===== src/rtl/round_key_xor_stream_pkg.sv =====
// Shared AES definitions for the round-key XOR stream: byte/word types,
// standard key-schedule sizes and the key-store word-address helper.
package round_key_xor_stream_pkg;

   typedef logic [7:0]  aes_byte_t;
   typedef logic [31:0] aes_word_t;

   // State width in 32-bit columns for every AES variant
   localparam int NB_DEFAULT = 4;

   // Last round index for each AES key size
   localparam int NR_AES128 = 10;
   localparam int NR_AES192 = 12;
   localparam int NR_AES256 = 14;

   // Round keys are stored round-major: one NB-word block per round
   function automatic int unsigned word_addr(input int unsigned round,
                                             input int unsigned col,
                                             input int unsigned nb);
      return round * nb + col;
   endfunction

endpackage


===== src/rtl/round_key_store.sv =====
// Round-key store: (NR+1)*NB words of 32 bits, one write port and CPB
// combinational read ports. A read of a word written in the same cycle
// returns the old contents; the new word is visible from the next cycle.
// Writes beyond the last round key are dropped; such reads return zero.
module round_key_store
   import round_key_xor_stream_pkg::*;
#(
   parameter int NB  = NB_DEFAULT,
   parameter int CPB = 1,
   parameter int NR  = NR_AES128,
   parameter int KA  = $clog2((NR + 1) * NB)
) (
   input  logic                   clk,
   input  logic                   wr_en,
   input  logic [KA-1:0]          wr_addr,
   input  aes_word_t              wr_data,
   input  logic [CPB-1:0][KA-1:0] rd_addr,
   output aes_word_t [CPB-1:0]    rd_data
);

   localparam int unsigned DEPTH = (NR + 1) * NB;

   aes_word_t mem [DEPTH];

   // Key word write; out-of-range addresses are ignored
   // NOTE: the key array has no reset -- it is always loaded before use, and
   // leaving it unreset lets synthesis map it onto plain flops or LUT RAM.
   always_ff @(posedge clk) begin
      if (wr_en && (32'(wr_addr) < DEPTH)) begin
         mem[wr_addr] <= wr_data;
      end
   end

   // One asynchronous read per lane of the beat
   // NOTE: assigning the whole output a default before the loop keeps every
   // bit driven on every path, so no latch is inferred.
   always_comb begin
      rd_data = '0;
      for (int j = 0; j < CPB; j++) begin
         if (32'(rd_addr[j]) < DEPTH) begin
            rd_data[j] = mem[rd_addr[j]];
         end
      end
   end

endmodule


===== src/rtl/round_key_xor_stream.sv =====
// Column-serial AddRoundKey stage with valid/ready handshake.
// Each AES state arrives as NB/CPB beats of CPB columns (lowest column in the
// MSBs). The round index is taken on the first beat of a state and held for
// the rest; the beat is XORed with that round's key columns and registered.
// Rounds above NR pass the data through unchanged and flag out_err.
// Optional feature macro: ROUND_KEY_XOR_PARITY_EN adds per-byte even parity
// (in_par checked against in_data, out_par generated from out_data).
module round_key_xor_stream
   import round_key_xor_stream_pkg::*;
#(
   parameter  int NB    = NB_DEFAULT,
   parameter  int CPB   = 1,
   parameter  int NR    = NR_AES128,
   localparam int W     = 32 * CPB,
   localparam int BEATS = NB / CPB,
   localparam int KA    = $clog2((NR + 1) * NB),
   localparam int RW    = $clog2(NR + 1)
) (
   input  logic          clk,
   input  logic          rst,
   input  logic          key_wr_en,
   input  logic [KA-1:0] key_wr_addr,
   input  aes_word_t     key_wr_data,
   input  logic          in_valid,
   output logic          in_ready,
   input  logic [W-1:0]  in_data,
   input  logic [RW-1:0] in_round,
   output logic          out_valid,
   input  logic          out_ready,
   output logic [W-1:0]  out_data,
   output logic          out_last,
   output logic          out_err
`ifdef ROUND_KEY_XOR_PARITY_EN
   ,
   input  logic [4*CPB-1:0] in_par,
   output logic [4*CPB-1:0] out_par
`endif
);

   localparam int            CW       = (BEATS > 1) ? $clog2(BEATS) : 1;
   localparam logic [RW-1:0] NR_IDX   = RW'(NR);
   localparam logic [CW-1:0] LAST_IDX = CW'(BEATS - 1);

   logic [CW-1:0]          beat_q;
   logic [RW-1:0]          round_q;
   logic                   accept;
   logic [RW-1:0]          cur_round;
   logic                   round_bad;
   logic                   par_err;
   logic [CPB-1:0][KA-1:0] rd_addr;
   aes_word_t [CPB-1:0]    key_word;
   logic [W-1:0]           xor_data;

   // Single output register: a new beat can enter whenever the slot drains
   assign in_ready  = !out_valid || out_ready;
   assign accept    = in_valid && in_ready;

   // First beat of a state uses in_round directly; later beats use the latch
   assign cur_round = (beat_q == '0) ? in_round : round_q;
   assign round_bad = cur_round > NR_IDX;

   round_key_store #(
      .NB  (NB),
      .CPB (CPB),
      .NR  (NR),
      .KA  (KA)
   ) u_store (
      .clk     (clk),
      .wr_en   (key_wr_en),
      .wr_addr (key_wr_addr),
      .wr_data (key_wr_data),
      .rd_addr (rd_addr),
      .rd_data (key_word)
   );

   // Key addresses and XOR lanes for the beat currently offered
   always_comb begin
      rd_addr  = '0;
      xor_data = '0;
      for (int j = 0; j < CPB; j++) begin
         rd_addr[j] = KA'(word_addr(32'(cur_round), 32'(beat_q) * CPB + j, NB));
         xor_data[W-1-32*j -: 32] = in_data[W-1-32*j -: 32]
                                  ^ (round_bad ? 32'h0 : key_word[j]);
      end
   end

`ifdef ROUND_KEY_XOR_PARITY_EN
   logic [4*CPB-1:0] in_par_calc;
   logic [4*CPB-1:0] out_par_d;

   // Per-byte even parity of the incoming and outgoing beat
   always_comb begin
      in_par_calc = '0;
      out_par_d   = '0;
      for (int i = 0; i < 4 * CPB; i++) begin
         in_par_calc[i] = ^in_data[8*i +: 8];
         out_par_d[i]   = ^xor_data[8*i +: 8];
      end
   end

   assign par_err = (in_par_calc != in_par);

   // Parity is registered alongside out_data
   always_ff @(posedge clk) begin
      if (rst) begin
         out_par <= '0;
      end else if (accept) begin
         out_par <= out_par_d;
      end
   end
`else
   assign par_err = 1'b0;
`endif

   // Output register, beat counter and round latch
   // NOTE: non-blocking assignments here so every flop samples pre-edge values
   // and the order of statements inside the block does not matter.
   always_ff @(posedge clk) begin
      if (rst) begin
         out_valid <= 1'b0;
         out_data  <= '0;
         out_last  <= 1'b0;
         out_err   <= 1'b0;
         beat_q    <= '0;
         round_q   <= '0;
      end else if (accept) begin
         out_valid <= 1'b1;
         out_data  <= xor_data;
         out_last  <= (beat_q == LAST_IDX);
         out_err   <= round_bad || par_err;
         beat_q    <= (beat_q == LAST_IDX) ? '0 : beat_q + 1'b1;
         if (beat_q == '0) begin
            round_q <= in_round;
         end
      end else if (out_ready) begin
         out_valid <= 1'b0;
      end
   end

endmodule


===== config.mk =====
export PLATFORM = ihp-sg13g2
export DESIGN_NAME = round_key_xor_stream
export DESIGN_NICKNAME = d
export VERILOG_FILES = /design/src/rtl/round_key_xor_stream_pkg.sv /design/src/rtl/round_key_store.sv /design/src/rtl/round_key_xor_stream.sv
export SDC_FILE = /design/constraint.sdc
export NUM_CORES = 1
export LEC_CHECK = 0
export BUFFER_PORTS_ARGS = -buffer_cell sg13g2_buf_4
export CORE_MARGIN = 24
export CORE_UTILIZATION = 60
export CTS_BUF_LIST = sg13g2_buf_4
export DETAILED_ROUTE_END_ITERATION = 16
export MAX_ROUTING_LAYER = Metal4
export PLACE_DENSITY = 0.8
export SLEW_MARGIN = 20
export SYNTH_ARGS = -nofsm -noshare
export SYNTH_HDL_FRONTEND = slang
export SYNTH_SLANG_ARGS = --single-unit

===== constraint.sdc =====
create_clock -name clk -period 1.95 [get_ports clk]
set_input_delay 0.0975 -clock clk [delete_from_list [all_inputs] [get_ports clk]]
set_output_delay 0.0975 -clock clk [all_outputs]
set_load 0.02 [all_outputs]

==> flow_metrics.env, run 1 <==
export IMPL_synth_compound_area_frac=0.01657
export IMPL_setup_viol=4
export IMPL_fp_coreArea_um2=201300
export IMPL_ios=115
export IMPL_num_nets_final=6819
export IMPL_r2r_setup_slack_ns=-0.02
export IMPL_ys_seq_elements=1449
export IMPL_drtIter0Drc=1934
export IMPL_grt_max_degree=17
export IMPL_max_cap_viol_count=0
export IMPL_vdd_ir_drop_max_v=0.005810
export IMPL_netlist_instances=4446
export IMPL_port_buffers=114
export IMPL_relSlewSlack=0.7902
export IMPL_rsz0062_at_grt="true"
export IMPL_place_hpwl_um=179500
export IMPL_fillers=7855
export IMPL_place_area_um2=137000
export IMPL_slew_viol_final=0
export IMPL_min_to="out_data[26]"
export IMPL_die_area_um2=249500
export IMPL_taps=0
export IMPL_synth_comb_area_leader="multiplexers"
export IMPL_ff_latch_area_um2=70990
export IMPL_rr_worst_depth=12
export IMPL_grt_overflow_total=0
export IMPL_worstHoldStart="in_data[26]"
export IMPL_max_freq_mhz=508.8
export IMPL_period_needed_ns=1.965
export IMPL_fp_row_count=118
export IMPL_seq_area_frac_synth=0.5805
export IMPL_grt_pass1_wl_um=355400
export IMPL_cp_required_ns=2.46
export IMPL_drive_gt1_frac=0.1216
export IMPL_path_max_fanout=6
export IMPL_antenna_left=0
export IMPL_numCtsBuffers=325
export IMPL_status="complete, but fails checks"
export IMPL_via_count=41387
export IMPL_area_growth_synth_to_final_pct=19.00
export IMPL_rr_startpoint="beat_q[0]"
export IMPL_synth_area_leaders="dfrbpq_1 (58%), mux2_1 (23%), mux4_1 (11%), buf_2 (1.7%), buf_1 (1.4%)"
export IMPL_cp_end_kind="register"
export IMPL_h_tree_depth=6
export IMPL_path_clk_slew_ns=0.05
export IMPL_wirelength_um=241100
export IMPL_r2r_end="out_data[13]"
export IMPL_crit_type="register to register"
export IMPL_worst_slew_pin_slew_ns=0.5259
export IMPL_synth_top_area_frac=0.5805
export IMPL_grt_pass1_vias=44954
export IMPL_synthMuxAreaShare=0.3373
export IMPL_synth_xor_area_frac=0.0004748
export IMPL_syn_area_per_cell_um2=27.50
export IMPL_die_h_um=499.5
export IMPL_dr_pass1_iters=7
export IMPL_skew_ns=0.03165
export IMPL_p_per_area_nw_per_um2=470.7
export IMPL_syn_area_um2=122300
export IMPL_clkLatencyLatePin_ns=0.67
export IMPL_cts_tree="built"
export IMPL_p_leak_nw=4506
export IMPL_gp_congestion=0.6179
export IMPL_setup_ws_ns=-0.01543
export IMPL_cp_arrival_ns=2.47
export IMPL_final_cell_area_um2=145500
export IMPL_final_hold_violation_count=0
export IMPL_drv_fanout=1
export IMPL_cts_sinks=1449
export IMPL_violations="max-fanout violations, negative setup slack"
export IMPL_start_util=0.6076
export IMPL_fin_crit_sh=1.008
export IMPL_multiInputGateArea_um2=46660
export IMPL_hold_path_class="primary input to register"
export IMPL_synthSimpleGateAreaFrac=0.02699
export IMPL_grt_use_total=0.1671
export IMPL_synth_distinct_cells=31
export IMPL_yosys_warnings=1
export IMPL_clk_path_buf_depth=4
export IMPL_antenna_found_initial=2
export IMPL_root_buffer="buf_4"
export IMPL_fin_util=0.7231
export IMPL_avgRoutedWirePerCell_um=35.12
export IMPL_synth_largest_area_cell="dfrbpq_1"
export IMPL_viasPerCell=6.029
export IMPL_hold_depth=5
export IMPL_drc_errors=0
export IMPL_critical_path_startpoint_type="register"
export IMPL_die_w_um=499.5
[registers in the layout, summed over array words and instances, names as in the netlist]
register / count
u_store.mem: 1408
round_q: 4
beat_q: 2
out_last: 1
out_err: 1
out_valid: 1
out_data: 32
[cell families after synthesis]
group | after synthesis
flops | 1449
other cells | 1
buf+inv | 533
mux | 1887
compound gates | 205
simple gates | 367
xor+xnor | 4
[routing by layer]
layer	GRT usage	up-vias	wire, µm
Metal1	-	21114	-
Metal2	0.2861	19613	125300
Metal3	0.2043	660	110900
Metal4	0.001835	0	4806
Metal5	-	-	0
[stage by stage]
| stage | setup slack [ns] | cells | hold WS [ns] | TNS [ns] | power [mW] |
|---|---|---|---|---|---|
| after detailed placement | -0.2764 | 6258 | 0.2580 | -1.257 | 54.53 |
| after floorplan | 0.4607 | 5894 | 0.2008 | 0 | 52.27 |
| after global placement | -0.2822 | 6258 | 0.2518 | -0.9799 | 54.28 |
| final | -0.01543 | 6865 | 0.1045 | -0.03058 | 68.50 |
| after CTS | -0.03135 | 6832 | 0.0005906 | -0.03135 | 68.08 |
| after global routing | -0.1761 | 6865 | -0.002296 | -1.522 | 70.42 |
[how the worst max path moves through the flow]
stage / from / end / slack (ns) / cells past startpoint
finish: beat_q[0] / out_data[13] / -0.02 / 12
global route: beat_q[0] / out_data[24] / -0.18 / 13
CTS: beat_q[0] / out_data[23] / -0.03 / 11
detailed placement: beat_q[0] / out_data[23] / -0.28 / 11
global placement: beat_q[0] / out_data[23] / -0.28 / 11
floorplan: beat_q[1] / out_data[13] / 0.46 / 11
[repair_timing]
action                                  CTS  global route
pin swaps                                11            22
setup buffers                            17            19
setup endpoints to repair                25            27
gates resized for setup                  35            77
endpoints found under the hold margin  1193            44
hold buffers                            107            18
[cell usage after synthesis (all sizes together)]
| master | n |
|---|---|
| nor2b | 9 |
| nor3 | 31 |
| dfrbpq | 1449 |
| tiehi | 1 |
| nand3 | 69 |
| mux4 | 351 |
| and3 | 31 |
| nor2 | 48 |
| a22oi | 67 |
| xnor2 | 2 |
| o21ai | 87 |
| or4 | 1 |
| a21oi | 42 |
| a21o | 1 |
| mux2 | 1536 |
| nand4 | 2 |
| buf | 517 |
| or2 | 33 |
| nor4 | 1 |
| nand3b | 7 |
| inv | 16 |
| and2 | 31 |
| a221oi | 8 |
| nand2 | 60 |
| xor2 | 2 |
| nand2b | 44 |
[cell type report]
cell class	instances	share of cell area
Clock buffer	337	0.03362
Antenna cell	1	0.00003741
Timing Repair Buffer	1036	0.08034
Sequential cell	1449	0.4878
Clock inverter	114	0.004688
Inverter	16	0.0005985
Multi-Input combinational cell	2463	0.3206
Tie cell	1449	0.07227
[critical path, cell delays in order (launching register included)]
cell	delay (ns)
dfrbpq_2	0.23
or2_1	0.17
o21ai_1	0.10
buf_2	0.13
buf_16	0.10
buf_2	0.10
buf_8	0.09
nor3_1	0.05
or4_1	0.21
a221oi_1	0.30
buf_2	0.16
xnor2_1	0.07
o21ai_1	0.10
[cell usage in the layout (no fill, tap or decap), drive strengths merged, types with 33 or more instances in the layout]
cell type	count
mux2	1536
tiehi	1449
dfrbpq	1449
buf	1248
mux4	351
inv	130
dlygate4sd3	125
o21ai	87
nand3	69
a22oi	67
nand2	60
nor2	48
nand2b	44
a21oi	42
or2	33
[where the power goes]
part	internal [mW]	switching, mW
logic	4.95	3.24
registers	45.0	1.34
clock network	6.57	7.37
No activity file was read; power rests on OpenSTA's default activity.
==> run 2: changes to the inputs <==
--- a/config.mk
+++ b/config.mk
@@ -5,6 +5,7 @@
 export SDC_FILE = /design/constraint.sdc
 export NUM_CORES = 1
 export LEC_CHECK = 0
+export ABC_AREA = 1
 export BUFFER_PORTS_ARGS = -buffer_cell sg13g2_buf_4
 export CORE_MARGIN = 24
 export CORE_UTILIZATION = 60
==> flow_metrics.env, run 2 <==
export IMPL_numCtsBuffers=328
export IMPL_ff_latch_area_um2=70990
export IMPL_violations="max-fanout violations"
export IMPL_cts_tree="built"
export IMPL_fp_coreArea_um2=200800
export IMPL_drc_errors=0
export IMPL_yosys_warnings=1
export IMPL_start_util=0.6062
export IMPL_crit_type="register to register"
export IMPL_synth_comb_area_leader="compound AO/OA/AOI/OAI gates"
export IMPL_rsz0062_at_grt="true"
export IMPL_die_w_um=498.5
export IMPL_synth_largest_area_cell="dfrbpq_1"
export IMPL_drtIter0Drc=4919
export IMPL_synthSimpleGateAreaFrac=0.1538
export IMPL_max_cap_viol_count=0
export IMPL_p_clk_frac=0.213
export IMPL_yosysMostFrequentCell="nand2_1"
export IMPL_cp_required_ns=2.47
export IMPL_path_max_fanout=6
export IMPL_final_hold_violation_count=0
export IMPL_hold_path_class="primary input to register"
export IMPL_path_buf_inv=4
export IMPL_fp_row_count=118
export IMPL_metal2_usage=0.3630
export IMPL_via_count=60753
export IMPL_clkLatencyLatePin_ns=0.67
export IMPL_p_per_area_nw_per_um2=457.7
export IMPL_max_stage_delay_ns=0.31
export IMPL_area_growth_synth_to_final_pct=19.53
export IMPL_synth_distinct_cells=32
export IMPL_multiInputGateArea_um2=40850
export IMPL_vdd_ir_drop_max_v=0.01646
export IMPL_p_int_mw=53.67
export IMPL_crit_start="beat_q[1]"
export IMPL_crit_family="simple AND/OR/NAND/NOR gates"
export IMPL_drv_fanout=1
export IMPL_cts_sinks=1449
export IMPL_grt_pass1_wl_um=436300
export IMPL_worst_slew_pin_slew_ns=0.6458
export IMPL_p_leak_nw=4351
export IMPL_crit_top_cell="nand2_2"
export IMPL_period_needed_ns=1.943
export IMPL_antenna_left=0
export IMPL_die_h_um=498.5
export IMPL_grt_overflow_total=0
export IMPL_dr_pass1_iters=5
export IMPL_synth_compound_area_frac=0.1802
export IMPL_setup_viol=0
export IMPL_gp_congestion=0.6172
export IMPL_wl_metal3_um=124600
export IMPL_critical_path_startpoint_type="register"
export IMPL_grt_max_degree=17
export IMPL_grt_pass1_vias=58133
export IMPL_root_buffer="buf_4"
export IMPL_status="complete, but fails checks"
export IMPL_netlist_instances=6956
export IMPL_power_frac_seq=0.685
export IMPL_h_tree_depth=6
export IMPL_max_freq_mhz=514.7
export IMPL_pwr_share_comb=0.103
export IMPL_port_buffers=114
export IMPL_seq_area_frac_synth=0.5831
export IMPL_cp_cell_sequence="buf_8, inv_4, nand2_2, nand2b_1, nand2_2, nor2_2, buf_8, buf_2, nand2_2, nor2b_2, nand2_1, nand3_1, nand2_2, nand3_1, nand2_1, nor2b_1, nor2b_1"
export IMPL_synth_area_leaders="dfrbpq_1 (58%), o21ai_1 (11%), nand2_1 (11%), a22oi_1 (5.3%), buf_4 (4.2%)"
export IMPL_cpMaxStageDelayCell="nand3_1"
export IMPL_grt_use_total=0.2025
export IMPL_final_common_cell="nand2_1"
export IMPL_swShare=0.1943
export IMPL_worstHoldStart="in_data[25]"
export IMPL_slew_viol_final=0
export IMPL_r2r_setup_slack_ns=0.007
export IMPL_place_hpwl_um=222900
export IMPL_fillers=8806
export IMPL_avgRoutedWirePerCell_um=30.55
export IMPL_reg_largest_list="u_store.mem x1408, out_data x32, round_q x4"
export IMPL_viasPerCell=6.292
export IMPL_taps=0
export IMPL_synthFlopType="dfrbpq_1"
export IMPL_synthMuxAreaShare=0
export IMPL_cp_arrival_ns=2.47
export IMPL_clk_path_buf_depth=4
export IMPL_synth_top_area_frac=0.5831
export IMPL_wirelength_um=295000
export IMPL_rr_startpoint="beat_q[1]"
export IMPL_largest_register_ffs=1408
export IMPL_ys_seq_elements=1449
export IMPL_synth_xor_area_frac=0
export IMPL_cp_end_kind="register"
export IMPL_busiest_layer="Metal2"
export IMPL_ios=115
export IMPL_num_nets_final=9607
export IMPL_p_switching_mw=12.94
export IMPL_fin_util=0.7246
export IMPL_antenna_found_initial=3
export IMPL_layout_common_cells="nand2_1 (1775), o21ai_1 (1484), tiehi (1449), dfrbpq_1 (1447), buf_1 (793)"
export IMPL_hold_ws_ns=0.1073
export IMPL_die_area_um2=248500
export IMPL_syn_area_per_cell_um2=17.50
export IMPL_ys_top_cells_by_count="nand2_1 (1790), o21ai_1 (1484), dfrbpq_1 (1449), a22oi_1 (596), buf_4 (352)"
export IMPL_skew_ns=0.03121
export IMPL_syn_area_um2=121700
export IMPL_drive_gt1_frac=0.1141
export IMPL_fin_crit_sh=0.9963
export IMPL_route_metal4_wl_um=26450
export IMPL_max_flop_register="u_store.mem"
export IMPL_relSlewSlack=0.7424
export IMPL_wirelength_metal2_um=143900
export IMPL_gr_usage_metal4=0.01450
export IMPL_path_clk_slew_ns=0.05
export IMPL_gr_usage_metal3=0.2248
run 2: timing repair:
action / 4_1_cts / 5_1_grt
pin swaps: 4 / 30
cloned: 0 / 0
setup buffers: 3 / 19
hold buffers: 112 / 14
endpoints found under the setup margin: 15 / 31
gates resized for setup: 16 / 120
hold endpoints to repair: 520 / 16
run 2: routing by layer:
metal	vias up	share of wire
Metal1	28917	-
Metal2	28520	0.49
Metal3	3316	0.42
Metal4	0	0.090
Metal5	-	0
run 2: layout make-up:
type / instances / share of cell area
multi-input combinational: 4701 / 0.2807
tie: 1449 / 0.07226
inverter: 83 / 0.003379
antenna: 1 / 0.00003740
timing repair buffer: 1516 / 0.1172
sequential: 1449 / 0.4878
clock inverter: 120 / 0.005012
clock buffer: 337 / 0.03361
run 2: power groups by stage:
stage / clock [mW] / combinational, mW / sequential [mW]
after floorplan: 0 / 4.26 / 45.7
after global placement: 0 / 6.03 / 46.0
after detailed placement: 0 / 6.27 / 46.1
after CTS: 13.9 / 6.48 / 45.6
after global routing: 15.2 / 7.47 / 45.7
final: 14.2 / 6.84 / 45.6
run 2: path summary, 6_finish.rpt:
path,cells past startpoint,end
hold reg to reg,2,u_store.mem[30][11]
hold / removal,5,out_data[25]
setup / recovery,17,out_data[13]
setup reg to reg,17,out_data[13]
run 2: through the flow:
stage	cells	area [µm²]	setup WS, ns	TNS [ns]	total power, mW
after floorplan	8404	132300	0.4885	0	49.94
after global placement	9053	137000	-0.2141	-0.3629	52.00
after detailed placement	9054	137000	-0.2425	-1.160	52.35
after CTS	9625	144600	-0.06719	-0.07294	65.93
after global routing	9656	145500	-0.09805	-0.4848	68.38
final	9656	145500	0.007298	0	66.61
run 2: worst min-delay path, stage by stage:
cell and delay (ns):
dlygate4sd3_1 0.36, buf_4 0.09, nand2_1 0.04, nor2b_1 0.09
nor2b_1 0.04
run 2: cells by family after synthesis:
logic type | Yosys count
other | 1
and+or+nand+nor | 2412
buffers and inverters | 805
AOI/OAI and AO/OA | 2289
DFF | 1449
